==> src/rtl/rv32i_defs.sv <==
// Shared encodings for the multi-cycle rv32i control path: states, opcodes,
// ALU/mux select codes and the bundled control-output record.
package rv32i_defs;

   typedef enum logic [3:0] {
      ST_BOOT   = 4'd0,
      ST_FETCH  = 4'd1,
      ST_DECODE = 4'd2,
      ST_EXEC   = 4'd3,
      ST_MEM    = 4'd4,
      ST_WB     = 4'd5,
      ST_HALT   = 4'd6
   } state_e;

   localparam logic [6:0] OP_R      = 7'b0110011;
   localparam logic [6:0] OP_I      = 7'b0010011;
   localparam logic [6:0] OP_LOAD   = 7'b0000011;
   localparam logic [6:0] OP_STORE  = 7'b0100011;
   localparam logic [6:0] OP_BRANCH = 7'b1100011;
   localparam logic [6:0] OP_JAL    = 7'b1101111;
   localparam logic [6:0] OP_JALR   = 7'b1100111;
   localparam logic [6:0] OP_LUI    = 7'b0110111;
   localparam logic [6:0] OP_AUIPC  = 7'b0010111;
   localparam logic [6:0] OP_SYSTEM = 7'b1110011;

   localparam logic [1:0] ALU_ADD    = 2'b00;
   localparam logic [1:0] ALU_BRANCH = 2'b01;
   localparam logic [1:0] ALU_ITYPE  = 2'b10;
   localparam logic [1:0] ALU_RTYPE  = 2'b11;

   localparam logic [1:0] PC_PLUS4 = 2'b00;
   localparam logic [1:0] PC_ALU   = 2'b01;
   localparam logic [1:0] PC_RESET = 2'b11;

   localparam logic [1:0] SRC_A_RS1  = 2'b00;
   localparam logic [1:0] SRC_A_PC   = 2'b01;
   localparam logic [1:0] SRC_A_ZERO = 2'b10;

   localparam logic [1:0] SRC_B_RS2  = 2'b00;
   localparam logic [1:0] SRC_B_IMM  = 2'b01;
   localparam logic [1:0] SRC_B_FOUR = 2'b10;

   localparam logic [1:0] WB_ALU = 2'b00;
   localparam logic [1:0] WB_MEM = 2'b01;
   localparam logic [1:0] WB_PC4 = 2'b10;

   typedef struct packed {
      logic       mem_req;
      logic       mem_we;
      logic       ir_write;
      logic       pc_write;
      logic [1:0] pc_src;
      logic [1:0] alu_op;
      logic [1:0] alu_src_a;
      logic [1:0] alu_src_b;
      logic       reg_write;
      logic [1:0] wb_sel;
      logic       halted;
   } ctrl_t;

   function automatic logic is_legal_op(input logic [6:0] op);
      case (op)
         OP_R, OP_I, OP_LOAD, OP_STORE, OP_BRANCH, OP_JAL, OP_JALR,
         OP_LUI, OP_AUIPC, OP_SYSTEM: return 1'b1;
         default:                     return 1'b0;
      endcase
   endfunction

endpackage

==> src/rtl/control_out_decode.sv <==
// Combinational map from controller state and latched opcode to the datapath
// control vector; everything is forced inactive while the core is in reset.
module control_out_decode
   import rv32i_defs::*;
#(
   parameter logic [1:0] RESET_PC_SEL = PC_RESET
) (
   input  logic       active,
   input  state_e     state,
   input  logic [6:0] opcode,
   input  logic       branch_taken,
   input  logic       mem_ready,
   input  logic       boot_last,
   output ctrl_t      ctrl
);

   always_comb begin
      ctrl = '0;
      if (active) begin
         case (state)
            ST_BOOT: begin
               ctrl.pc_src   = RESET_PC_SEL;
               ctrl.pc_write = boot_last;
            end
            ST_FETCH: begin
               ctrl.mem_req = 1'b1;
               if (mem_ready) begin
                  ctrl.ir_write  = 1'b1;
                  ctrl.pc_write  = 1'b1;
                  ctrl.pc_src    = PC_PLUS4;
                  ctrl.alu_src_a = SRC_A_PC;
                  ctrl.alu_src_b = SRC_B_FOUR;
                  ctrl.alu_op    = ALU_ADD;
               end
            end
            ST_EXEC: begin
               case (opcode)
                  OP_R: ctrl.alu_op = ALU_RTYPE;
                  OP_I: begin
                     ctrl.alu_op    = ALU_ITYPE;
                     ctrl.alu_src_b = SRC_B_IMM;
                  end
                  OP_LOAD, OP_STORE: ctrl.alu_src_b = SRC_B_IMM;
                  OP_BRANCH: begin
                     // Target comes from the dedicated imm adder, so the ALU stays on compare.
                     ctrl.alu_op = ALU_BRANCH;
                     if (branch_taken) begin
                        ctrl.pc_write = 1'b1;
                        ctrl.pc_src   = PC_ALU;
                     end
                  end
                  OP_JAL, OP_JALR: begin
                     ctrl.alu_src_a = (opcode == OP_JAL) ? SRC_A_PC : SRC_A_RS1;
                     ctrl.alu_src_b = SRC_B_IMM;
                     ctrl.pc_write  = 1'b1;
                     ctrl.pc_src    = PC_ALU;
                     ctrl.reg_write = 1'b1;
                     ctrl.wb_sel    = WB_PC4;
                  end
                  OP_LUI: begin
                     ctrl.alu_src_a = SRC_A_ZERO;
                     ctrl.alu_src_b = SRC_B_IMM;
                  end
                  OP_AUIPC: begin
                     ctrl.alu_src_a = SRC_A_PC;
                     ctrl.alu_src_b = SRC_B_IMM;
                  end
                  default: ;
               endcase
            end
            ST_MEM: begin
               ctrl.mem_req = 1'b1;
               ctrl.mem_we  = (opcode == OP_STORE);
            end
            ST_WB: begin
               ctrl.reg_write = 1'b1;
               ctrl.wb_sel    = (opcode == OP_LOAD) ? WB_MEM : WB_ALU;
            end
            ST_HALT: ctrl.halted = 1'b1;
            default: ;
         endcase
      end
   end

endmodule

==> src/rtl/multicycle_control.sv <==
// Main sequencing FSM of the multi-cycle rv32i core: boot, fetch, decode,
// execute, memory and writeback, with a sticky halt on illegal/system opcodes.
module multicycle_control
   import rv32i_defs::*;
#(
   parameter int         BOOT_CYCLES  = 2,
   parameter logic [1:0] RESET_PC_SEL = 2'b11
) (
   input  logic       clk,
   input  logic       rst,
   input  logic [6:0] opcode,
   input  logic [2:0] fun3,
   input  logic       imm_zero_ebreak,
   input  logic       branch_taken,
   input  logic       mem_ready,
   output logic       mem_req,
   output logic       mem_we,
   output logic       ir_write,
   output logic       pc_write,
   output logic [1:0] pc_src,
   output logic [1:0] alu_op,
   output logic [1:0] alu_src_a,
   output logic [1:0] alu_src_b,
   output logic       reg_write,
   output logic [1:0] wb_sel,
   output logic       halted,
   output logic [3:0] state_dbg
);

   state_e     state;
   logic [3:0] boot_cnt;
   logic [6:0] op_q;
   logic [2:0] fun3_q;
   logic       boot_last;
   logic       sys_ebreak;
   logic       sys_other;
   logic       halt_dec;
   logic       unused_fun3;
   ctrl_t      ctrl;

   assign boot_last  = (boot_cnt == 4'(BOOT_CYCLES - 1));
   // Both SYSTEM flavours stop the core: EBREAK on purpose, anything else as unsupported.
   assign sys_ebreak = (opcode == OP_SYSTEM) &  imm_zero_ebreak;
   assign sys_other  = (opcode == OP_SYSTEM) & ~imm_zero_ebreak;
   assign halt_dec   = !is_legal_op(opcode) | sys_ebreak | sys_other;
   // fun3 is held alongside the opcode for fun3-qualified decode; nothing consumes it yet.
   assign unused_fun3 = ^fun3_q;

   always_ff @(posedge clk or posedge rst) begin
      if (rst) begin
         state    <= ST_BOOT;
         boot_cnt <= '0;
         op_q     <= '0;
         fun3_q   <= '0;
      end else begin
         case (state)
            ST_BOOT: begin
               if (boot_last) state <= ST_FETCH;
               else           boot_cnt <= boot_cnt + 4'd1;
            end
            ST_FETCH: if (mem_ready) state <= ST_DECODE;
            ST_DECODE: begin
               op_q   <= opcode;
               fun3_q <= fun3;
               state  <= halt_dec ? ST_HALT : ST_EXEC;
            end
            ST_EXEC: begin
               case (op_q)
                  OP_R, OP_I, OP_LUI, OP_AUIPC:  state <= ST_WB;
                  OP_LOAD, OP_STORE:             state <= ST_MEM;
                  OP_BRANCH, OP_JAL, OP_JALR:    state <= ST_FETCH;
                  default:                       state <= ST_HALT;
               endcase
            end
            ST_MEM: if (mem_ready) state <= (op_q == OP_LOAD) ? ST_WB : ST_FETCH;
            ST_WB:   state <= ST_FETCH;
            ST_HALT: state <= ST_HALT;
            default: state <= ST_HALT;
         endcase
      end
   end

   control_out_decode #(
      .RESET_PC_SEL(RESET_PC_SEL)
   ) u_decode (
      .active       (!rst),
      .state        (state),
      .opcode       (op_q),
      .branch_taken (branch_taken),
      .mem_ready    (mem_ready),
      .boot_last    (boot_last),
      .ctrl         (ctrl)
   );

   assign mem_req   = ctrl.mem_req;
   assign mem_we    = ctrl.mem_we;
   assign ir_write  = ctrl.ir_write;
   assign pc_write  = ctrl.pc_write;
   assign pc_src    = ctrl.pc_src;
   assign alu_op    = ctrl.alu_op;
   assign alu_src_a = ctrl.alu_src_a;
   assign alu_src_b = ctrl.alu_src_b;
   assign reg_write = ctrl.reg_write;
   assign wb_sel    = ctrl.wb_sel;
   assign halted    = ctrl.halted;
   assign state_dbg = state;

endmodule

==> config.mk <==
export PLATFORM = asap7
export DESIGN_NAME = multicycle_control
export DESIGN_NICKNAME = d
export VERILOG_FILES = /design/src/rtl/rv32i_defs.sv /design/src/rtl/control_out_decode.sv /design/src/rtl/multicycle_control.sv
export SDC_FILE = /design/constraint.sdc
export NUM_CORES = 1
export LEC_CHECK = 0
export ABC_AREA = 1
export BUFFER_PORTS_ARGS = -buffer_cell BUFx2_ASAP7_75t_R
export CAP_MARGIN = 0
export CORE_ASPECT_RATIO = 1.75
export CORE_MARGIN = 2
export CORE_UTILIZATION = 40
export CORNER = BC
export DETAILED_ROUTE_END_ITERATION = 7
export SYNTH_ARGS = -nofsm -noshare
export SYNTH_HDL_FRONTEND = slang
export SYNTH_SLANG_ARGS = --single-unit
==> constraint.sdc <==
# times in ps, capacitances in fF
create_clock -name clk -period 256 [get_ports clk]
set_input_delay 12.8 -clock clk [delete_from_list [all_inputs] [get_ports clk]]
set_output_delay 12.8 -clock clk [all_outputs]
set_load 1 [all_outputs]
==> asap7_excerpts/config.mk <==
# Excerpt of asap7/config.mk
# The design's config.mk overrides what is set with ?=.
export DONT_USE_CELLS          = *x1p*_ASAP7* *xp*_ASAP7*
export DONT_USE_CELLS          += SDF* ICG*
export PLACE_DENSITY ?= 0.60
export MIN_ROUTING_LAYER       ?= M2
export MIN_CLK_ROUTING_LAYER   ?= M4
export MAX_ROUTING_LAYER       ?= M7
==> asap7_excerpts/tech.lef <==
# Excerpt of asap7/lef/asap7_tech_1x_201209.lef
LAYER M1
  TYPE ROUTING ;
  DIRECTION VERTICAL ;
  PITCH 0.036 ;
  WIDTH 0.018 ;
END M1
LAYER M2
  TYPE ROUTING ;
  DIRECTION HORIZONTAL ;
  WIDTH 0.018 ;
  PITCH 0.045 0.036 ;
END M2
LAYER M3
  TYPE ROUTING ;
  DIRECTION VERTICAL ;
  PITCH 0.036 ;
  WIDTH 0.018 ;
END M3
LAYER M4
  TYPE ROUTING ;
  DIRECTION HORIZONTAL ;
  PITCH 0.048 ;
  WIDTH 0.024 ;
END M4
LAYER M5
  TYPE ROUTING ;
  DIRECTION VERTICAL ;
  PITCH 0.048 ;
  WIDTH 0.024 ;
END M5
LAYER M6
  TYPE ROUTING ;
  DIRECTION HORIZONTAL ;
  PITCH 0.064 ;
  WIDTH 0.032 ;
END M6
LAYER M7
  TYPE ROUTING ;
  DIRECTION VERTICAL ;
  PITCH 0.064 ;
  WIDTH 0.032 ;
  TYPE ROUTING ;
  DIRECTION VERTICAL ;
END M7
# Excerpt of asap7/lef/asap7sc7p5t_28_R_1x_220121a.lef
SITE asap7sc7p5t
  CLASS CORE ;
  SIZE 0.054 BY 0.270 ;
END asap7sc7p5t
==> asap7_excerpts/setRC.tcl <==
# Excerpt of asap7/setRC.tcl
# kohm/um and fF/um, for estimates until the routed wires are extracted.
set_layer_rc -layer M2 -resistance 4.62311E-02 -capacitance 1.84542E-01
set_layer_rc -layer M3 -resistance 3.63251E-02 -capacitance 1.53955E-01
set_layer_rc -layer M4 -resistance 2.03083E-02 -capacitance 1.89434E-01
set_layer_rc -layer M5 -resistance 1.93005E-02 -capacitance 1.71593E-01
set_layer_rc -layer M6 -resistance 1.18619E-02 -capacitance 1.76146E-01
set_layer_rc -layer M7 -resistance 1.25311E-02 -capacitance 1.47030E-01
set_wire_rc -signal -resistance 3.23151E-02 -capacitance 1.73323E-01
set_wire_rc -clock -resistance 5.13971E-02 -capacitance 1.44549E-01
==> asap7_excerpts/cells.lib <==
/* Excerpt of the cell library that the flow read, with its values unchanged. Cells: for some kinds
   of gate, the type with the most total area after synthesis of run 1. Some cells of the worst
   setup path after layout of run 1 are included. Some of that path's arcs have their delay table,
   with only the index points near the path's slews and loads. Where several tables fit an arc's
   edges, the slowest sets its delay; tables that set no delay on this path are left out. Further
   tables are examples, with their first few index points only. Units and nominal conditions, the
   same in each file, are given once. Everything else is left out. */
/* asap7/lib/NLDM/asap7sc7p5t_AO_RVT_FF_nldm_211120.lib.gz */
library (asap7sc7p5t_AO_RVT_FF_nldm_211120) {
  delay_model : table_lookup;
  capacitive_load_unit (1,ff);
  leakage_power_unit : "1pW";
  time_unit : "1ps";
  voltage_unit : "1V";
  nom_temperature : 0;
  nom_voltage : 0.77;
  operating_conditions (PVT_0P77V_0C) {
    process : 1;
    temperature : 0;
    voltage : 0.77;
  }
  lu_table_template (delay_template_7x7_x1) {
    variable_1 : input_net_transition;
    variable_2 : total_output_net_capacitance;
  }
  cell (AO21x1_ASAP7_75t_R) {
    area : 0.08748;
    leakage_power () {
      value : 82.0151;
    }
    pin (Y) {
      direction : output;
      function : "(A1 * A2) + (B)";
    }
    pin (A1) {
      direction : input;
      capacitance : 0.620008;
      rise_capacitance : 0.620008;
      fall_capacitance : 0.611597;
    }
    pin (A2) {
      direction : input;
      capacitance : 0.634173;
      rise_capacitance : 0.634173;
      fall_capacitance : 0.634001;
    }
    pin (B) {
      direction : input;
      capacitance : 0.634463;
      rise_capacitance : 0.626818;
      fall_capacitance : 0.634463;
    }
  }
  cell (AOI21x1_ASAP7_75t_R) {
    area : 0.11664;
    pin (Y) {
      direction : output;
      function : "(!A1 * !B) + (!A2 * !B)";
      timing () {
        related_pin : "A2";
        timing_sense : negative_unate;
        timing_type : combinational;
        cell_rise (delay_template_7x7_x1) {
          index_1 ("5, 10");
          index_2 ("0.36, 0.72, 1.44");
          values ( \
            "6.61904, 7.57595, 9.43794", \
            "7.76555, 8.77546, 10.6628" \
          );
        }
      }
    }
    pin (A1) {
      direction : input;
      capacitance : 1.23979;
      rise_capacitance : 1.22328;
      fall_capacitance : 1.23979;
    }
    pin (A2) {
      direction : input;
      capacitance : 1.08977;
      rise_capacitance : 1.08884;
      fall_capacitance : 1.08977;
    }
    pin (B) {
      direction : input;
      capacitance : 1.24162;
      rise_capacitance : 1.24162;
      fall_capacitance : 1.23913;
    }
  }
}
/* asap7/lib/NLDM/asap7sc7p5t_INVBUF_RVT_FF_nldm_220122.lib.gz */
library (asap7sc7p5t_INVBUF_RVT_FF_nldm_211120) {
  lu_table_template (delay_template_7x7_x1) {
    variable_1 : input_net_transition;
    variable_2 : total_output_net_capacitance;
  }
  cell (BUFx2_ASAP7_75t_R) {
    area : 0.0729;
    pin (Y) {
      direction : output;
      function : "A";
      timing () {
        related_pin : "A";
        timing_sense : positive_unate;
        timing_type : combinational;
        cell_fall (delay_template_7x7_x1) {
          index_1 ("5, 10, 20, 40");
          index_2 ("1.44, 2.88");
          values ( \
            "13.3951, 15.6055", \
            "15.033, 17.2451", \
            "18.1586, 20.3794", \
            "22.9131, 25.2633" \
          );
        }
      }
    }
    pin (A) {
      direction : input;
      capacitance : 0.577042;
      rise_capacitance : 0.577042;
      fall_capacitance : 0.576706;
    }
  }
}
/* asap7/lib/NLDM/asap7sc7p5t_OA_RVT_FF_nldm_211120.lib.gz */
library (asap7sc7p5t_OA_RVT_FF_nldm_211120) {
  lu_table_template (delay_template_7x7_x1) {
    variable_1 : input_net_transition;
    variable_2 : total_output_net_capacitance;
  }
  cell (OAI21x1_ASAP7_75t_R) {
    area : 0.11664;
    pin (Y) {
      direction : output;
      function : "(!A1 * !A2) + (!B)";
      timing () {
        related_pin : "B";
        timing_sense : negative_unate;
        timing_type : combinational;
        when : "(!A1 * A2)";
        cell_fall (delay_template_7x7_x1) {
          index_1 ("10, 20");
          index_2 ("0.72, 1.44, 2.88");
          values ( \
            "7.78411, 9.36725, 12.2977", \
            "9.66994, 11.7389, 15.2334" \
          );
        }
      }
    }
    pin (A1) {
      direction : input;
      capacitance : 1.23921;
      rise_capacitance : 1.23921;
      fall_capacitance : 1.22492;
    }
    pin (A2) {
      direction : input;
      capacitance : 1.07892;
      rise_capacitance : 1.07761;
      fall_capacitance : 1.07892;
    }
    pin (B) {
      direction : input;
      capacitance : 1.37889;
      rise_capacitance : 1.37827;
      fall_capacitance : 1.37889;
    }
  }
}
/* asap7/lib/NLDM/asap7sc7p5t_SIMPLE_RVT_FF_nldm_211120.lib.gz */
library (asap7sc7p5t_SIMPLE_RVT_FF_nldm_250407) {
  lu_table_template (delay_template_7x7) {
    variable_1 : input_net_transition;
    variable_2 : total_output_net_capacitance;
  }
  power_lut_template (power_template_7x7) {
    variable_1 : input_transition_time;
    variable_2 : total_output_net_capacitance;
  }
  cell (AND3x4_ASAP7_75t_R) {
    area : 0.20412;
    pin (Y) {
      direction : output;
      function : "(A * B * C)";
      timing () {
        related_pin : "C";
        timing_sense : positive_unate;
        timing_type : combinational;
        cell_fall (delay_template_7x7) {
          index_1 ("40, 80, 160");
          index_2 ("2.88, 5.76");
          values ( \
            "31.6139, 34.1864", \
            "41.1148, 43.9206", \
            "54.8268, 57.9603" \
          );
        }
      }
    }
    pin (A) {
      direction : input;
      capacitance : 1.08526;
      rise_capacitance : 1.08323;
      fall_capacitance : 1.08526;
    }
    pin (B) {
      direction : input;
      capacitance : 1.04071;
      rise_capacitance : 1.04071;
      fall_capacitance : 1.00843;
    }
    pin (C) {
      direction : input;
      capacitance : 1.07619;
      rise_capacitance : 1.07619;
      fall_capacitance : 1.0428;
    }
  }
  cell (NOR2x1_ASAP7_75t_R) {
    area : 0.08748;
    cell_leakage_power : 45.8729;
    leakage_power () {
      value : 45.8729;
    }
    pin (Y) {
      direction : output;
      function : "(!A * !B)";
      internal_power () {
        related_pin : "B";
        rise_power (power_template_7x7) {
          index_1 ("5, 10");
          index_2 ("0.72, 1.44, 2.88");
          values ( \
            "0.582777, 0.596245, 0.607077", \
            "0.567803, 0.578972, 0.593691" \
          );
        }
      }
    }
    pin (A) {
      direction : input;
      capacitance : 1.08944;
      rise_capacitance : 1.05275;
      fall_capacitance : 1.08944;
    }
    pin (B) {
      direction : input;
      capacitance : 1.10419;
      rise_capacitance : 1.10419;
      fall_capacitance : 1.10223;
    }
  }
}
/* asap7/lib/NLDM/asap7sc7p5t_SEQ_RVT_FF_nldm_220123.lib */
library (asap7sc7p5t_SEQ_RVT_FF_nldm_220123) {
  lu_table_template (delay_template_7x7) {
    variable_1 : input_net_transition;
    variable_2 : total_output_net_capacitance;
  }
  power_lut_template (passive_power_template_7x1) {
    variable_1 : input_transition_time;
  }
  cell (DFFASRHQNx1_ASAP7_75t_R) {
    area : 0.37908;
    leakage_power () {
      value : 190.671;
    }
    pin (QN) {
      direction : output;
      function : "IQN";
      timing () {
        related_pin : "CLK";
        timing_sense : non_unate;
        timing_type : rising_edge;
        cell_fall (delay_template_7x7) {
          index_1 ("10, 20, 40");
          index_2 ("2.88, 5.76, 11.52, 23.04");
          values ( \
            "48.2945, 57.9249, 73.4601, 101.169", \
            "51.0991, 60.73, 76.2625, 103.966", \
            "55.2367, 64.8754, 80.4174, 108.155" \
          );
        }
      }
    }
    pin (CLK) {
      direction : input;
      capacitance : 0.503152;
      rise_capacitance : 0.503152;
      fall_capacitance : 0.502958;
      internal_power () {
        when : "(!D * !RESETN * !SETN * !QN)";
        rise_power (passive_power_template_7x1) {
          index_1 ("5, 10, 20");
          values ( \
            "0.3345, 0.32966, 0.324972" \
          );
        }
      }
    }
    pin (D) {
      direction : input;
      capacitance : 0.623429;
      rise_capacitance : 0.623429;
      fall_capacitance : 0.620511;
    }
    pin (RESETN) {
      direction : input;
      capacitance : 0.802909;
      rise_capacitance : 0.802909;
      fall_capacitance : 0.800303;
    }
    pin (SETN) {
      direction : input;
      capacitance : 1.16446;
      rise_capacitance : 1.16211;
      fall_capacitance : 1.16446;
    }
    ff (IQN,IQNN) {
      clear : "!SETN";
      clocked_on : "CLK";
      next_state : "!D";
      preset : "!RESETN";
    }
  }
}
Word level (Yosys, flattened, before mapping)
Cells that the tools add are included.
{"block": "totals", "register_bits": 15, "input_bits": 15, "output_inout_bits": 20, "wordCells": 75}
{"block": "classes", "addsub": 1, "eq_ne": 29, "mux": 25, "bitwise": 6, "reduce_logical": 11}
{"op": "$eq A7 B7 Y1 const B", "count": 7}
{"op": "$eq A7 B6 Y1 const B", "count": 6}
{"op": "$eq A7 B5 Y1 const B", "count": 4}
{"op": "$pmux W4 S6", "count": 1}
{"op": "$pmux W3 S3", "count": 2}
{"op": "$mux W16", "count": 1}
{"op": "$eq A7 B2 Y1 const B", "count": 2}
{"op": "$eq A4 B3 Y1 const B", "count": 3}
{"op": "$mux W3", "count": 4}
{"op": "$mux W4", "count": 3}
{"op": "$pmux W2 S3", "count": 2}
{"op": "$pmux W3 S2", "count": 2}
{"op": "$pmux W6 S2", "count": 1}
{"op": "$mux W10", "count": 1}
{"op": "$reduce_or A10 Y1", "count": 1}
{"op": "$eq A4 B1 Y1 const B", "count": 2}
{"op": "$eq A4 B2 Y1 const B", "count": 2}
{"op": "$mux W1", "count": 8}
{"op": "$reduce_or A7 Y1", "count": 1}
{"op": "$reduce_or A2 Y1", "count": 3}
{"op": "$add A4 B1 Y4 const B", "count": 1}
{"op": "$logic_not A4 Y1", "count": 1}
{"op": "$ne A2 B2 Y1 const B", "count": 2}
{"op": "$reduce_or A4 Y1", "count": 1}
{"op": "other kinds (8)", "count": 11}

Depth between registers and ports, before layout
Gate-level depths: netlist of run 1.
{"block": "logic_depth", "ltp_word": 8, "ltp_mapped": 9, "mapped_depth_nobuf": 8}

Cells and area by module
Synthesis of run 1 repeated with hierarchy kept, for this count alone.
{"block": "unflattened", "cells_unflattened": 177, "area_unflattened_um2": 20.397}
{"mod": "multicycle_control", "instances": 1, "cells_per_inst": 110, "area_each_um2": 14.274, "seq_area_each_um2": 5.307}
{"mod": "control_out_decode", "instances": 1, "cells_per_inst": 67, "area_each_um2": 6.124, "seq_area_each_um2": 0.000}

Least setup slack after synthesis of run 1
Ideal clock, no wire load.
{"block": "synth_path", "path_kind": "flip-flop to flip-flop", "start": "reg state[1], in the netlist state_dbg[1]", "end": "reg boot_cnt[1]", "setup_time_ps": 14.7, "arrival_time_ps": 155.8, "required_ps": 241.3, "slack_ps": 85.5, "stages_incl_launch_ff": 6, "path_buffers": 0, "period_less_slack_ps": 170.5, "cell_sequence": "DFFASRHQNx1 -> AND3x4 -> INVx3 -> NOR2x2 -> NAND2x2 -> XOR2x2"}
{"block": "synth_between", "elab_chain_len": 2}
{"element": "start, declared", "line": "multicycle_control.sv:30", "source": "state_e state;"}
{"element": "start signal, assigned", "line": "multicycle_control.sv:65", "source": "state <= halt_dec ? ST_HALT : ST_EXEC;"}
{"element": "start signal, assigned", "line": "multicycle_control.sv:75", "source": "ST_MEM: if (mem_ready) state <= (op_q == OP_LOAD) ? ST_WB : ST_FETCH;"}
{"element": "$logic_not A4 Y1", "line": "multicycle_control.sv:56", "source": "case (state)"}
{"element": "$reduce_and A2 Y1 (no line)"}
{"element": "end signal, assigned", "line": "multicycle_control.sv:59", "source": "else boot_cnt <= boot_cnt + 4'd1;"}
{"element": "end, declared", "line": "multicycle_control.sv:31", "source": "logic [3:0] boot_cnt;"}
Every way passes these cells.
A chain may end at the register's enable or synchronous reset.

Final worst setup path of run 1
{"block": "layout_path", "start": "reg state[2], in the netlist state_dbg[2]", "end": "out alu_src_a[0]"}
{"block": "layout_between", "elab_chain_len": 3, "elab_cells_between_ends": 4}
{"element": "$eq A4 B2 Y1 / $eq A4 B1 Y1 (equally long branches)", "line": "control_out_decode.sv:20", "source": "case (state)"}
{"element": "$pmux W6 S2 *", "line": "control_out_decode.sv:20"}
{"element": "$mux W16 *", "line": "control_out_decode.sv:19", "source": "if (active) begin"}
{"element": "end, declared", "line": "multicycle_control.sv:22", "source": "output logic [1:0] alu_src_a,"}
Mark *: on every way between the ends. The rest lies on a longest branch, timed or not.

The excerpt's cells in the synthesized netlist of run 1
{"cell": "DFFASRHQNx1", "count": 14, "total_area_um2": 5.307}
{"cell": "NOR2x1", "count": 13, "total_area_um2": 1.137}
{"cell": "AO21x1", "count": 11, "total_area_um2": 0.962}
{"cell": "OAI21x1", "count": 8, "total_area_um2": 0.933}
{"cell": "AND3x4", "count": 4, "total_area_um2": 0.816}
{"cell": "AOI21x1", "count": 7, "total_area_um2": 0.816}
{"cell": "BUFx2", "count": 3, "total_area_um2": 0.219}
{"cell": "types not in the excerpt (28)", "count": 83, "total_area_um2": 8.267}
{"cell": "total", "count": 143, "total_area_um2": 18.458}

Slew, load and delay along the final worst setup path of run 1
Loads are pin plus wire capacitance. Wire resistance can move a delay away from a plain table lookup.
{"block": "layout_launch", "path_kind": "flip-flop to output port", "launch_clock_arrival_ps": 31.5}
{"cell": "DFFASRHQNx1", "pins": "CLK to QN", "edges": "rise to fall", "wire_delay_in_ps": 0.0, "input_transition_ps": 19.7, "fanout": 7, "output_load_fF": 10.31, "arc_delay_ps": 72.2, "out_arrival_ps": 103.7}
{"cell": "AND3x4", "pins": "C to Y", "edges": "fall to fall", "wire_delay_in_ps": 1.7, "input_transition_ps": 66.1, "fanout": 4, "output_load_fF": 5.16, "arc_delay_ps": 39.9, "out_arrival_ps": 145.3}
{"cell": "AND2x4", "pins": "A to Y", "edges": "fall to fall", "wire_delay_in_ps": 0.2, "input_transition_ps": 13.3, "fanout": 8, "output_load_fF": 6.80, "arc_delay_ps": 19.7, "out_arrival_ps": 165.2}
{"cell": "AND2x2", "pins": "A to Y", "edges": "fall to fall", "wire_delay_in_ps": 0.5, "input_transition_ps": 13.1, "fanout": 1, "output_load_fF": 1.18, "arc_delay_ps": 17.1, "out_arrival_ps": 182.7}
{"cell": "AOI21x1", "pins": "A2 to Y", "edges": "fall to rise", "wire_delay_in_ps": 0.1, "input_transition_ps": 6.6, "fanout": 1, "output_load_fF": 1.40, "arc_delay_ps": 9.7, "out_arrival_ps": 192.6}
{"cell": "OAI21x1", "pins": "B to Y", "edges": "rise to fall", "wire_delay_in_ps": 0.1, "input_transition_ps": 17.8, "fanout": 1, "output_load_fF": 0.64, "arc_delay_ps": 9.0, "out_arrival_ps": 201.6}
{"cell": "BUFx2", "pins": "A to Y", "edges": "fall to fall", "wire_delay_in_ps": 0.0, "input_transition_ps": 11.3, "fanout": 1, "output_load_fF": 1.54, "arc_delay_ps": 15.5, "out_arrival_ps": 217.2}
{"block": "layout_path_end", "arrival_time_ps": 217.4, "required_ps": 243.2, "slack_ps": 25.8}

==> metrics.txt, run 1 <==
# TYPE chip_impl_metric gauge
chip_impl_info{name="run_status",value="complete, no violations"} 1
chip_impl_info{name="synthFlopType",value="DFFASRHQNx1"} 1
chip_impl_metric{name="relSlewSlack",unit="%"} 68.5
chip_impl_metric{name="grt_first_pass_wirelength",unit="µm"} 642
chip_impl_info{name="combinational_family_with_the_most_area_after_synthesis",value="simple AND/OR/NAND/NOR gates"} 1
chip_impl_metric{name="grt_remaining_overflow",unit=""} 0
chip_impl_metric{name="synth_xor_xnor_area_share",unit="%"} 2.69
chip_impl_metric{name="fin_skew",unit="ps"} 2.53
chip_impl_metric{name="timing.critical_path.buf_inv",unit=""} 1
chip_impl_info{name="path_delay_family",value="simple AND/OR/NAND/NOR gates"} 1
chip_impl_metric{name="timing.max_cap.violations",unit=""} 0
chip_impl_metric{name="clk_path_buf_depth",unit=""} 2
chip_impl_metric{name="period_share",unit="%"} 89.9
chip_impl_info{name="most-common-layout-cells",value="BUFx2, INVx1, DFFASRHQNx1, TIEHIx1, NOR2x1"} 1
chip_impl_metric{name="critical_path.max_stage_delay",unit="ps"} 72
chip_impl_metric{name="critical_path_depth",unit=""} 6
chip_impl_metric{name="via_per_inst",unit=""} 5.15
chip_impl_info{name="clock-root-buffer",value="BUFx2"} 1
chip_impl_metric{name="yosys.area_share.simple",unit="%"} 36.5
chip_impl_info{name="worst_setup_path_endpoint",value="alu_src_a[0]"} 1
chip_impl_metric{name="die_w",unit="µm"} 9.14
chip_impl_metric{name="detailed_place_hpwl",unit="µm"} 334
chip_impl_metric{name="design.die.area",unit="µm²"} 119
chip_impl_metric{name="power_density",unit="nW/µm²"} 28900
chip_impl_metric{name="clkPwrFrac",unit="%"} 9.2
chip_impl_metric{name="synth-seq-cells",unit=""} 14
chip_impl_metric{name="fin_util",unit="%"} 53.0
chip_impl_metric{name="ir_drop",unit="mV"} 8.27
chip_impl_metric{name="leakage",unit="nW"} 12.4
chip_impl_metric{name="finish.instance_area",unit="µm²"} 23.3
chip_impl_metric{name="drt.antenna.violating_nets",unit=""} 0
chip_impl_metric{name="rrSetupSlack",unit="ps"} 69
chip_impl_metric{name="ctsHtreeMaxLevel",unit=""} 1
chip_impl_metric{name="critical_path_fanout_max",unit=""} 8
chip_impl_info{name="setup.worst_path.class",value="register to output pin"} 1
chip_impl_metric{name="avgRoutedWirePerCell",unit="µm"} 1.53
chip_impl_metric{name="synthToLayoutAreaGrowth",unit="%"} 26.0
chip_impl_metric{name="synth-warning-count",unit=""} 1
chip_impl_metric{name="postSynthAreaPerCell",unit="µm²"} 0.129
chip_impl_metric{name="final_hold_viol_count",unit=""} 0
chip_impl_metric{name="vias_in_the_first_global_route",unit=""} 1367
chip_impl_info{name="r2r-end",value="boot_cnt[1]"} 1
chip_impl_metric{name="postSynthCellCount",unit=""} 143
chip_impl_info{name="r2r_start",value="state_dbg[2]"} 1
chip_impl_metric{name="drt_iter0_drc",unit=""} 20
chip_impl_metric{name="drive_above_1_share",unit="%"} 41.9
chip_impl_metric{name="remaining_drc_errors",unit=""} 0
chip_impl_metric{name="gp_congestion",unit=""} 0.520
chip_impl_metric{name="design.final.nets",unit=""} 207
chip_impl_metric{name="tightestPinTransition",unit="ps"} 101
chip_impl_metric{name="p_seq_share",unit="%"} 32.4
chip_impl_metric{name="totalNegativeSetupSlack",unit="ps"} 0
chip_impl_metric{name="count_of_clock_tree_sinks",unit=""} 14
chip_impl_metric{name="combPwrFrac",unit="%"} 58.5
chip_impl_metric{name="p_int",unit="mW"} 0.356
chip_impl_metric{name="num_antenna_cells",unit=""} 0
chip_impl_info{name="start_kind",value="register"} 1
chip_impl_metric{name="chipHeight",unit="µm"} 13.0
chip_impl_info{name="commonest_non_fill_non_tap_cell_in_the_layout",value="BUFx2"} 1
chip_impl_metric{name="fillerInstances",unit=""} 252
chip_impl_metric{name="layout.area.seq",unit="µm²"} 5.31
chip_impl_metric{name="track_usage",unit="%"} 4.10
chip_impl_metric{name="p_sw_share",unit="%"} 47.1
chip_impl_metric{name="synth_seq_area_share",unit="%"} 28.8
chip_impl_metric{name="postCtsSetupBuffers",unit=""} 0
chip_impl_metric{name="wl",unit="µm"} 391
chip_impl_metric{name="dr_total_vias",unit=""} 1312
chip_impl_metric{name="cts_repair_resize_count",unit=""} 0
chip_impl_metric{name="finalPower",unit="mW"} 0.673
chip_impl_metric{name="placedInstanceArea",unit="µm²"} 22.2
chip_impl_metric{name="r2r_cells",unit=""} 5
chip_impl_metric{name="switching_power",unit="mW"} 0.317
chip_impl_info{name="crit_slowest_cell",value="DFFASRHQNx1"} 1
chip_impl_metric{name="rows",unit=""} 32
chip_impl_metric{name="worstSkewPairLatency",unit="ps"} 32
chip_impl_metric{name="synth_area",unit="µm²"} 18.5
chip_impl_metric{name="dp_cells",unit=""} 242
chip_impl_metric{name="total_area_of_multi_input_combinational_cells",unit="µm²"} 10.9
chip_impl_metric{name="fraction_of_registers_with_async_set_or_reset_after_synthesis",unit="%"} 100
chip_impl_metric{name="clock.fmax",unit="MHz"} 4340
chip_impl_info{name="grt_setup_unrepaired",value="no"} 1
chip_impl_metric{name="coreArea",unit="µm²"} 43.9
chip_impl_info{name="critical_path.cell_chain",value="AND3x4, AND2x4, AND2x2, AOI21x1, OAI21x1, BUFx2"} 1
chip_impl_metric{name="buffer_ports.inserted",unit=""} 29
chip_impl_metric{name="boundaryPins",unit=""} 35
chip_impl_metric{name="timing.final.max_slew_violations",unit=""} 0
chip_impl_metric{name="starting_density_of_the_core",unit="%"} 42.1
chip_impl_metric{name="library_cells_used_by_synthesis",unit=""} 35
chip_impl_metric{name="finalCriticalPeriod",unit="ps"} 230
chip_impl_metric{name="report.final.setup_viol",unit=""} 0
chip_impl_metric{name="final_cells",unit=""} 255
chip_impl_metric{name="synth-adder-area-share",unit="%"} 0
chip_impl_metric{name="worst_setup_hold_path_clk_slew",unit="ps"} 20
chip_impl_metric{name="synth_compound_gate_area_share",unit="%"} 19.7
chip_impl_metric{name="largest_net_degree_at_the_start_of_global_routing",unit=""} 16
chip_impl_info{name="critical_path.endpoint_type",value="output pin"} 1
chip_impl_metric{name="cp_data_arrival_time",unit="ps"} 217
chip_impl_info{name="start_point_of_the_critical_path",value="state_dbg[2]"} 1
chip_impl_info{name="clock_tree_from_tritoncts",value="built"} 1
chip_impl_info{name="hold_path.class",value="primary input to register"} 1
chip_impl_metric{name="required",unit="ps"} 243
chip_impl_metric{name="dr.pass1.iters",unit=""} 4
chip_impl_metric{name="numCtsBuffers",unit=""} 3
==> cell usage after synthesis, types with 2 or more instances <==
| cell type | instances | share of area [%] |
|---|---|---|
| AND2x2 | 8 | 3.8 |
| AND2x4 | 2 | 1.6 |
| AND3x1 | 10 | 4.7 |
| AND3x4 | 4 | 4.4 |
| AND4x1 | 3 | 1.7 |
| AO21x1 | 11 | 5.2 |
| AOI21x1 | 7 | 4.4 |
| BUFx2 | 3 | 1.2 |
| BUFx6f | 4 | 3.2 |
| DFFASRHQNx1 | 14 | 29 |
| INVx1 | 15 | 3.6 |
| INVx2 | 2 | 0.63 |
| INVx3 | 3 | 1.2 |
| NAND2x1 | 6 | 2.8 |
| NAND2x2 | 6 | 4.7 |
| NAND3x1 | 2 | 1.7 |
| NOR2x1 | 13 | 6.2 |
| NOR2x2 | 2 | 1.6 |
| NOR3x1 | 3 | 2.6 |
| OA21x2 | 3 | 1.7 |
| OAI21x1 | 8 | 5.1 |
==> how the worst min path moves through the flow <==
stage / startpoint / endpoint / slack [ps] / cells past startpoint
after floorplan: opcode[0] / op_q[0] / 16 / 1
after global placement: rst / state_dbg[1] / 24 / 2
after detailed placement: rst / state_dbg[1] / 25 / 2
after CTS: opcode[0] / op_q[0] / 4 / 3
after global routing: opcode[0] / op_q[0] / 4 / 3
final: opcode[0] / op_q[0] / 5 / 3
==> metal layers <==
metal | vias to the layer above | wire [µm] | track usage, %
M1 | 541 | - | -
M2 | 704 | 128 | 7.10
M3 | 54 | 211 | 9.39
M4 | 13 | 40 | 2.16
M5 | 0 | 11 | 1.10
M6 | 0 | 0 | 0
M7 | - | 0 | 0
==> power by group through the flow <==
| stage | sequential [mW] | clock (mW) | combinational, mW |
|---|---|---|---|
| 2_1_floorplan | 0.190 | 0 | 0.394 |
| 3_3_place_gp | 0.220 | 0 | 0.389 |
| 3_5_place_dp | 0.220 | 0 | 0.393 |
| 4_1_cts | 0.218 | 0.0620 | 0.397 |
| 5_1_grt | 0.222 | 0.0648 | 0.414 |
| 6_report | 0.218 | 0.0617 | 0.393 |
==> state kept, by name (all words and copies together), names as in the netlist <==
name	cells
op_q	7
boot_cnt	4
state_dbg	3
==> what timing repair did <==
item | 4_1_cts | 5_1_grt
endpoints found under the hold margin | 8 | 0
setup endpoints to repair | 0 | 0
hold buffers | 9 | 0
==> metrics by stage <==
stage	hold slack, ps	worst slack, ps
final	4.60	25.8
after global routing	3.59	18.3
after CTS	4.39	25.8
after detailed placement	25.0	63.6
after global placement	24.3	63.2
after floorplan	15.7	85.5
==> cell type report <==
cell class | instances | share of cell area [%]
Multi-Input combinational cell | 96 | 46.8
Sequential cell | 14 | 22.8
Timing Repair Buffer | 39 | 12.3
Tap cell | 64 | 8.03
Inverter | 23 | 5.58
Tie cell | 15 | 2.82
Clock buffer | 4 | 1.69
==> worst register-to-register path, delay by kind of cell, from the launching register on <==
family,cells,stage delay [ps]
DFF,1,72
and+or+nand+nor,3,69
buffers and inverters,1,9
xor gates and xnor gates,1,27
==> kinds of logic after synthesis <==
group	count (synthesis)
XOR/XNOR	3
other	2
AND/OR/NAND/NOR	60
flip-flops	14
buffers and inverters	31
AO/OA/AOI/OAI	33
Note: power is estimated with default switching activity, not from simulation.
==> run 2, diff against run 1 <==
--- a/config.mk
+++ b/config.mk
@@ -5,7 +5,6 @@
 export SDC_FILE = /design/constraint.sdc
 export NUM_CORES = 1
 export LEC_CHECK = 0
-export ABC_AREA = 1
 export BUFFER_PORTS_ARGS = -buffer_cell BUFx2_ASAP7_75t_R
 export CAP_MARGIN = 0
 export CORE_ASPECT_RATIO = 1.75
@@ -13,6 +12,7 @@
 export CORE_UTILIZATION = 40
 export CORNER = BC
 export DETAILED_ROUTE_END_ITERATION = 7
+export GPL_ROUTABILITY_DRIVEN = 0
 export SYNTH_ARGS = -nofsm -noshare
 export SYNTH_HDL_FRONTEND = slang
 export SYNTH_SLANG_ARGS = --single-unit
==> metrics.txt, run 2 <==
# TYPE chip_impl_metric gauge
chip_impl_info{name="run_status",value="complete, no violations"} 1
chip_impl_metric{name="design.final.nets",unit=""} 197
chip_impl_metric{name="timing.critical_path.buf_inv",unit=""} 1
chip_impl_metric{name="tightestPinTransition",unit="ps"} 78.9
chip_impl_metric{name="detailed_place_hpwl",unit="µm"} 312
chip_impl_metric{name="fraction_of_registers_with_async_set_or_reset_after_synthesis",unit="%"} 100
chip_impl_metric{name="rrSetupSlack",unit="ps"} 60
chip_impl_metric{name="p_int",unit="mW"} 0.370
chip_impl_metric{name="starting_density_of_the_core",unit="%"} 41.5
chip_impl_metric{name="report.final.setup_viol",unit=""} 0
chip_impl_info{name="post_synth_most_frequent_cells",value="NAND2x1, DFFASRHQNx1, INVx1"} 1
chip_impl_metric{name="synth-seq-cells",unit=""} 14
chip_impl_info{name="synthFlopType",value="DFFASRHQNx1"} 1
chip_impl_metric{name="clkPwrFrac",unit="%"} 9.1
chip_impl_info{name="synth.largest_area_cell",value="DFFASRHQNx1"} 1
chip_impl_info{name="critical_path.endpoint_type",value="output pin"} 1
chip_impl_metric{name="grt_remaining_overflow",unit=""} 0
chip_impl_metric{name="cts_repair_resize_count",unit=""} 0
chip_impl_metric{name="worstSkewPairLatency",unit="ps"} 31
chip_impl_metric{name="num_antenna_cells",unit=""} 0
chip_impl_info{name="setup.worst_path.class",value="register to output pin"} 1
chip_impl_metric{name="buffer_ports.inserted",unit=""} 29
chip_impl_metric{name="fin_util",unit="%"} 53.4
chip_impl_metric{name="cts_hold_buf",unit=""} 7
chip_impl_metric{name="die_w",unit="µm"} 8.89
chip_impl_metric{name="synthToLayoutAreaGrowth",unit="%"} 28.5
chip_impl_metric{name="combPwrFrac",unit="%"} 57.8
chip_impl_metric{name="synth_seq_area_share",unit="%"} 31.8
chip_impl_info{name="max_flop_register",value="op_q"} 1
chip_impl_metric{name="required",unit="ps"} 243
chip_impl_metric{name="clock.fmax",unit="MHz"} 4130
chip_impl_metric{name="period_share",unit="%"} 94.5
chip_impl_metric{name="via_per_inst",unit=""} 5.49
chip_impl_metric{name="p_sw_share",unit="%"} 44.3
chip_impl_info{name="yosys-top-cells-area",value="DFFASRHQNx1, NAND2x1, AND3x1, OA21x2, AO21x1"} 1
chip_impl_metric{name="dr_total_vias",unit=""} 1333
chip_impl_metric{name="ctsHtreeMaxLevel",unit=""} 1
chip_impl_metric{name="power_density",unit="nW/µm²"} 30900
chip_impl_metric{name="ir_drop",unit="mV"} 6.59
chip_impl_info{name="start_kind",value="register"} 1
chip_impl_metric{name="placement.setup.worst_slack",unit="ps"} 51.4
chip_impl_metric{name="library_cells_used_by_synthesis",unit=""} 32
chip_impl_metric{name="coreArea",unit="µm²"} 40.2
chip_impl_info{name="crit_slowest_cell",value="OR5x1"} 1
chip_impl_metric{name="worst_setup_hold_path_clk_slew",unit="ps"} 19
chip_impl_metric{name="drive_above_1_share",unit="%"} 38.1
chip_impl_metric{name="grt_first_pass_wirelength",unit="µm"} 619
chip_impl_info{name="yosys.cell_count.top_type",value="NAND2x1"} 1
chip_impl_metric{name="chipHeight",unit="µm"} 12.5
chip_impl_metric{name="dp_cells",unit=""} 232
chip_impl_metric{name="timing.max_cap.violations",unit=""} 0
chip_impl_metric{name="leakage",unit="nW"} 10.9
chip_impl_info{name="grt_setup_unrepaired",value="no"} 1
chip_impl_metric{name="drt.antenna.violating_nets",unit=""} 0
chip_impl_info{name="hold_path.class",value="primary input to async pin"} 1
chip_impl_metric{name="final_hold_viol_count",unit=""} 0
chip_impl_metric{name="netlist.area_leader.share",unit="%"} 31.8
chip_impl_metric{name="synth-warning-count",unit=""} 1
chip_impl_metric{name="p_seq_share",unit="%"} 33.1
chip_impl_info{name="clock-root-buffer",value="BUFx2"} 1
chip_impl_metric{name="critical_path_fanout_max",unit=""} 6
chip_impl_metric{name="boundaryPins",unit=""} 35
chip_impl_metric{name="postSynthCellCount",unit=""} 135
chip_impl_metric{name="totalNegativeSetupSlack",unit="ps"} 0
chip_impl_metric{name="fin_skew",unit="ps"} 2.03
chip_impl_metric{name="dr_wl_m3",unit="µm"} 199
chip_impl_metric{name="synth_area",unit="µm²"} 16.7
chip_impl_metric{name="rows",unit=""} 31
chip_impl_metric{name="postCtsSetupBuffers",unit=""} 0
chip_impl_metric{name="timing.final.max_slew_violations",unit=""} 0
chip_impl_metric{name="switching_power",unit="mW"} 0.294
chip_impl_metric{name="dr.pass1.iters",unit=""} 2
chip_impl_metric{name="largest_net_degree_at_the_start_of_global_routing",unit=""} 17
chip_impl_metric{name="relSlewSlack",unit="%"} 75.3
chip_impl_info{name="most-common-layout-cells",value="BUFx2, NAND2x1, DFFASRHQNx1, TIEHIx1, INVx1"} 1
chip_impl_metric{name="track_usage",unit="%"} 4.11
chip_impl_info{name="critical_path.cell_chain",value="OR2x2, OR5x1, OR3x1, OAI21x1, AND3x2, BUFx2"} 1
chip_impl_metric{name="wl",unit="µm"} 378
chip_impl_info{name="commonest_non_fill_non_tap_cell_in_the_layout",value="BUFx2"} 1
chip_impl_metric{name="critical_path.max_stage_delay",unit="ps"} 51
chip_impl_metric{name="clk_path_buf_depth",unit=""} 2
chip_impl_metric{name="wl_m2",unit="µm"} 132
chip_impl_info{name="clock_tree_from_tritoncts",value="built"} 1
chip_impl_metric{name="post-route-worst-setup-slack",unit="ps"} 14.1
chip_impl_metric{name="finalCriticalPeriod",unit="ps"} 242
chip_impl_metric{name="final_cells",unit=""} 243
chip_impl_metric{name="cp_data_arrival_time",unit="ps"} 229
chip_impl_metric{name="largest_reg_flops",unit=""} 7
chip_impl_metric{name="count_of_clock_tree_sinks",unit=""} 14
chip_impl_metric{name="postSynthAreaPerCell",unit="µm²"} 0.124
chip_impl_metric{name="avgRoutedWirePerCell",unit="µm"} 1.56
chip_impl_metric{name="finalPower",unit="mW"} 0.664
chip_impl_info{name="path_delay_family",value="simple AND/OR/NAND/NOR gates"} 1
chip_impl_metric{name="design.die.area",unit="µm²"} 111
chip_impl_metric{name="numCtsBuffers",unit=""} 3
chip_impl_metric{name="vias_in_the_first_global_route",unit=""} 1330
chip_impl_metric{name="route.m4.wl",unit="µm"} 26
chip_impl_metric{name="remaining_drc_errors",unit=""} 0
chip_impl_metric{name="drt_iter0_drc",unit=""} 15
==> run 2: cell types whose count changed after synthesis, moves of 4 or more <==
cell,change
OAI21x1,-4
OR3x1,+7
OA21x2,+6
AND3x4,-4
NAND2x2,-6
NAND2x1,+9
AOI21x1,-5
NOR2x1,-6
==> run 2: layout make-up <==
cell class	count	area (µm²)
Clock buffer	4	0.394
Tie cell	15	0.656
Inverter	15	0.685
Tap cell	62	1.81
Timing Repair Buffer	38	2.80
Multi-Input combinational cell	95	9.83
Fill cell	238	18.7
Sequential cell	14	5.31
==> run 2: kinds of logic (layout without fill, tap and decap cells) <==
family / after synthesis / count (layout) / share of synthesized area [%]
simple gates: 58 / 58 / 31.4
compound gates: 34 / 34 / 24.5
buf+inv: 24 / 57 / 8.90
flops: 14 / 14 / 31.8
xor+xnor: 3 / 3 / 2.88
other cells: 2 / 15 / 0.524
==> run 2: stage by stage <==
stage	hold slack (ps)	cell area (µm²)
after floorplan	17.7	17.3
after global placement	30.6	20.6
after detailed placement	30.8	20.6
after CTS	0.0181	21.5
after global routing	1.22	21.5
final	0.335	21.5
==> run 2: power by group through the flow <==
stage          logic (mW)  registers, mW  clock network (mW)
5_1_grt             0.401          0.224              0.0647
6_report            0.383          0.220              0.0607
2_1_floorplan       0.372          0.188                   0
3_5_place_dp        0.381          0.222                   0
3_3_place_gp        0.377          0.221                   0
4_1_cts             0.385          0.220              0.0617
==> run 2: worst register-to-register path, stage delays in order (launching register included) <==
cell and delay (ps):
DFFASRHQNx1 51, OR2x2 26, OR5x1 51, AND3x1 21, OA211x2 24, AOI211x1 10
==> run 2: final timing paths <==
kind	from	end	depth (start not counted)
setup / recovery	op_q[1]	reg_write	6
hold / removal	rst	state_dbg[1]	3
setup reg to reg	op_q[1]	state_dbg[0]	5
hold reg to reg	boot_cnt[0]	boot_cnt[0]	1
max in group asynchronous	rst	op_q[5]	3
min in group clk	opcode[1]	op_q[1]	3
==> run 2: metal layers <==
metal	up-vias	part of all wire [%]	track usage [%]
M2	721	35	8.05
M3	50	53	8.91
M7	-	0	0
M4	19	6.9	1.18
M5	0	5.0	1.62
M1	543	-	-
M6	0	0	0
==> run 3, diff against run 2 <==
--- a/config.mk
+++ b/config.mk
@@ -5,7 +5,7 @@
 export SDC_FILE = /design/constraint.sdc
 export NUM_CORES = 1
 export LEC_CHECK = 0
-export BUFFER_PORTS_ARGS = -buffer_cell BUFx2_ASAP7_75t_R
+export BUFFER_PORTS_ARGS = -buffer_cell BUFx4_ASAP7_75t_R
 export CAP_MARGIN = 0
 export CORE_ASPECT_RATIO = 1.75
 export CORE_MARGIN = 2
==> metrics.txt, run 3 (same netlist as run 2, synthesis figures left out) <==
# TYPE chip_impl_metric gauge
chip_impl_metric{name="final_cells",unit=""} 245
chip_impl_metric{name="r2r_cells",unit=""} 5
chip_impl_metric{name="numCtsBuffers",unit=""} 3
chip_impl_info{name="globalRoute.busiestLayer",value="M3"} 1
chip_impl_info{name="run_status",value="complete, no violations"} 1
chip_impl_metric{name="boundaryPins",unit=""} 35
chip_impl_metric{name="ir_drop",unit="mV"} 7.44
chip_impl_metric{name="synthToLayoutAreaGrowth",unit="%"} 34.5
chip_impl_metric{name="required",unit="ps"} 243
chip_impl_metric{name="remaining_drc_errors",unit=""} 0
chip_impl_metric{name="timing.max_cap.violations",unit=""} 0
chip_impl_metric{name="drive_above_1_share",unit="%"} 38.8
chip_impl_metric{name="worst_setup_hold_path_clk_slew",unit="ps"} 20
chip_impl_metric{name="finalCriticalPeriod",unit="ps"} 248
chip_impl_metric{name="relSlewSlack",unit="%"} 74.5
chip_impl_metric{name="design.die.area",unit="µm²"} 111
chip_impl_metric{name="count_of_clock_tree_sinks",unit=""} 14
chip_impl_metric{name="starting_density_of_the_core",unit="%"} 41.5
chip_impl_metric{name="totalNegativeSetupSlack",unit="ps"} 0
chip_impl_metric{name="timing.final.max_slew_violations",unit=""} 0
chip_impl_metric{name="die_w",unit="µm"} 8.89
chip_impl_metric{name="grt_remaining_overflow",unit=""} 0
chip_impl_metric{name="avgRoutedWirePerCell",unit="µm"} 1.59
chip_impl_metric{name="holdPathStages",unit=""} 3
chip_impl_metric{name="clock.fmax",unit="MHz"} 4030
chip_impl_metric{name="chipHeight",unit="µm"} 12.5
chip_impl_metric{name="rrSetupSlack",unit="ps"} 59
chip_impl_metric{name="ctsHtreeMaxLevel",unit=""} 1
chip_impl_metric{name="grt_first_pass_wirelength",unit="µm"} 636
chip_impl_metric{name="final_hold_viol_count",unit=""} 0
chip_impl_metric{name="via_per_inst",unit=""} 5.36
chip_impl_metric{name="dr_total_vias",unit=""} 1314
chip_impl_info{name="critical_path.cell_chain",value="OR2x2, OR5x1, OR3x1, OAI21x1, AND3x2, BUFx4"} 1
chip_impl_info{name="commonest_non_fill_non_tap_cell_in_the_layout",value="BUFx4"} 1
chip_impl_metric{name="vias_in_the_first_global_route",unit=""} 1300
chip_impl_metric{name="power_density",unit="nW/µm²"} 30400
chip_impl_metric{name="largest_net_degree_at_the_start_of_global_routing",unit=""} 14
chip_impl_info{name="crit_slowest_cell",value="DFFASRHQNx1"} 1
chip_impl_metric{name="design.final.nets",unit=""} 199
chip_impl_info{name="hold_path.class",value="primary input to register"} 1
chip_impl_metric{name="track_usage",unit="%"} 4.30
chip_impl_metric{name="num_antenna_cells",unit=""} 0
chip_impl_metric{name="drt.antenna.violating_nets",unit=""} 0
chip_impl_info{name="grt_setup_unrepaired",value="no"} 1
chip_impl_info{name="start_kind",value="register"} 1
chip_impl_metric{name="largest_reg_flops",unit=""} 7
chip_impl_metric{name="postCtsSetupBuffers",unit=""} 0
chip_impl_info{name="clock_tree_from_tritoncts",value="built"} 1
chip_impl_metric{name="cp_data_arrival_time",unit="ps"} 235
chip_impl_metric{name="coreArea",unit="µm²"} 40.2
chip_impl_metric{name="critical_path_fanout_max",unit=""} 6
chip_impl_metric{name="buffer_ports.inserted",unit=""} 29
chip_impl_metric{name="clk_path_buf_depth",unit=""} 2
chip_impl_info{name="setup.worst_path.class",value="register to output pin"} 1
chip_impl_metric{name="tightestPinTransition",unit="ps"} 81.5
chip_impl_metric{name="finalPower",unit="mW"} 0.683
chip_impl_metric{name="leakage",unit="nW"} 12.0
chip_impl_metric{name="wl",unit="µm"} 389
chip_impl_info{name="critical_path.endpoint_type",value="output pin"} 1
chip_impl_metric{name="gr-usage-m3",unit="%"} 9.20
chip_impl_info{name="max_flop_register",value="op_q"} 1
chip_impl_metric{name="critical_path.max_stage_delay",unit="ps"} 52
chip_impl_metric{name="detailed_place_hpwl",unit="µm"} 318
chip_impl_metric{name="report.final.setup_viol",unit=""} 0
chip_impl_metric{name="rows",unit=""} 31
chip_impl_metric{name="fin_util",unit="%"} 55.9
chip_impl_metric{name="grtUsagem2",unit="%"} 8.30
chip_impl_metric{name="dp_cells",unit=""} 232
chip_impl_info{name="most-common-layout-cells",value="BUFx4, NAND2x1, DFFASRHQNx1, TIEHIx1, INVx1"} 1
chip_impl_metric{name="drt_iter0_drc",unit=""} 43
chip_impl_metric{name="dr.pass1.iters",unit=""} 3
chip_impl_info{name="clock-root-buffer",value="BUFx2"} 1
chip_impl_metric{name="worstSkewPairLatency",unit="ps"} 32
chip_impl_metric{name="fin_skew",unit="ps"} 2.17
chip_impl_metric{name="period_share",unit="%"} 96.9
chip_impl_metric{name="grtUsagem4",unit="%"} 1.48
[run 3: cell count changes in the layout (fill, tap and decap cells not counted), sizes merged]
cell  previous run  this run
BUF             42        44
[run 3: layer usage]
layer / part of all wire, % / vias up / wire [µm]
M3: 53 / 42 / 208
M1: - / 547 / -
M6: 0 / 0 / 0
M5: 4.9 / 0 / 19
M2: 35 / 704 / 135
M4: 6.7 / 21 / 26
M7: 0 / - / 0
[run 3: final cells by class]
type	instances	area, µm²
inverters	15	0.685
well taps	62	1.81
clock buffers	4	0.394
tie cells	15	0.656
fillers	236	17.8
multi-input cells	95	9.83
repair buffers	40	3.79
flip-flops and latches	14	5.31
[run 3: per-stage QoR]
stage / hold WS (ps) / area, µm² / worst slack, ps
floorplan: 17.7 / 17.3 / 72.7
global placement: 28.4 / 21.4 / 48.0
detailed placement: 28.3 / 21.4 / 46.5
CTS: 0.897 / 22.4 / 8.26
global route: 9.64 / 22.5 / 1.25
finish: 10.9 / 22.5 / 7.97
[run 3: critical path: cells and delay by family (launching register included)]
kind            cells  cell delay (ps)
buf+inv             1               17
flops               1               52
compound gates      1                6
simple gates        4              126
[run 3: what timing repair did]
item,in CTS,in global routing
gates resized for setup,0,0
endpoints found under the hold margin,7,1
setup endpoints to repair,0,0
hold buffers,8,1
[run 3: worst paths after layout]
| path | startpoint | to |
|---|---|---|
| min reg2reg | boot_cnt[0] | boot_cnt[0] |
| max reg2reg | op_q[1] | state_dbg[0] |
| min | opcode[4] | op_q[4] |
| min in group asynchronous | rst | state_dbg[1] |
| max | op_q[1] | reg_write |
| max in group asynchronous | rst | op_q[3] |
[run 3: power breakdown]
| group | internal [mW] | switching, mW |
|---|---|---|
| Clock | 0.0333 | 0.0283 |
| Sequential | 0.149 | 0.0708 |
| Combinational | 0.203 | 0.198 |
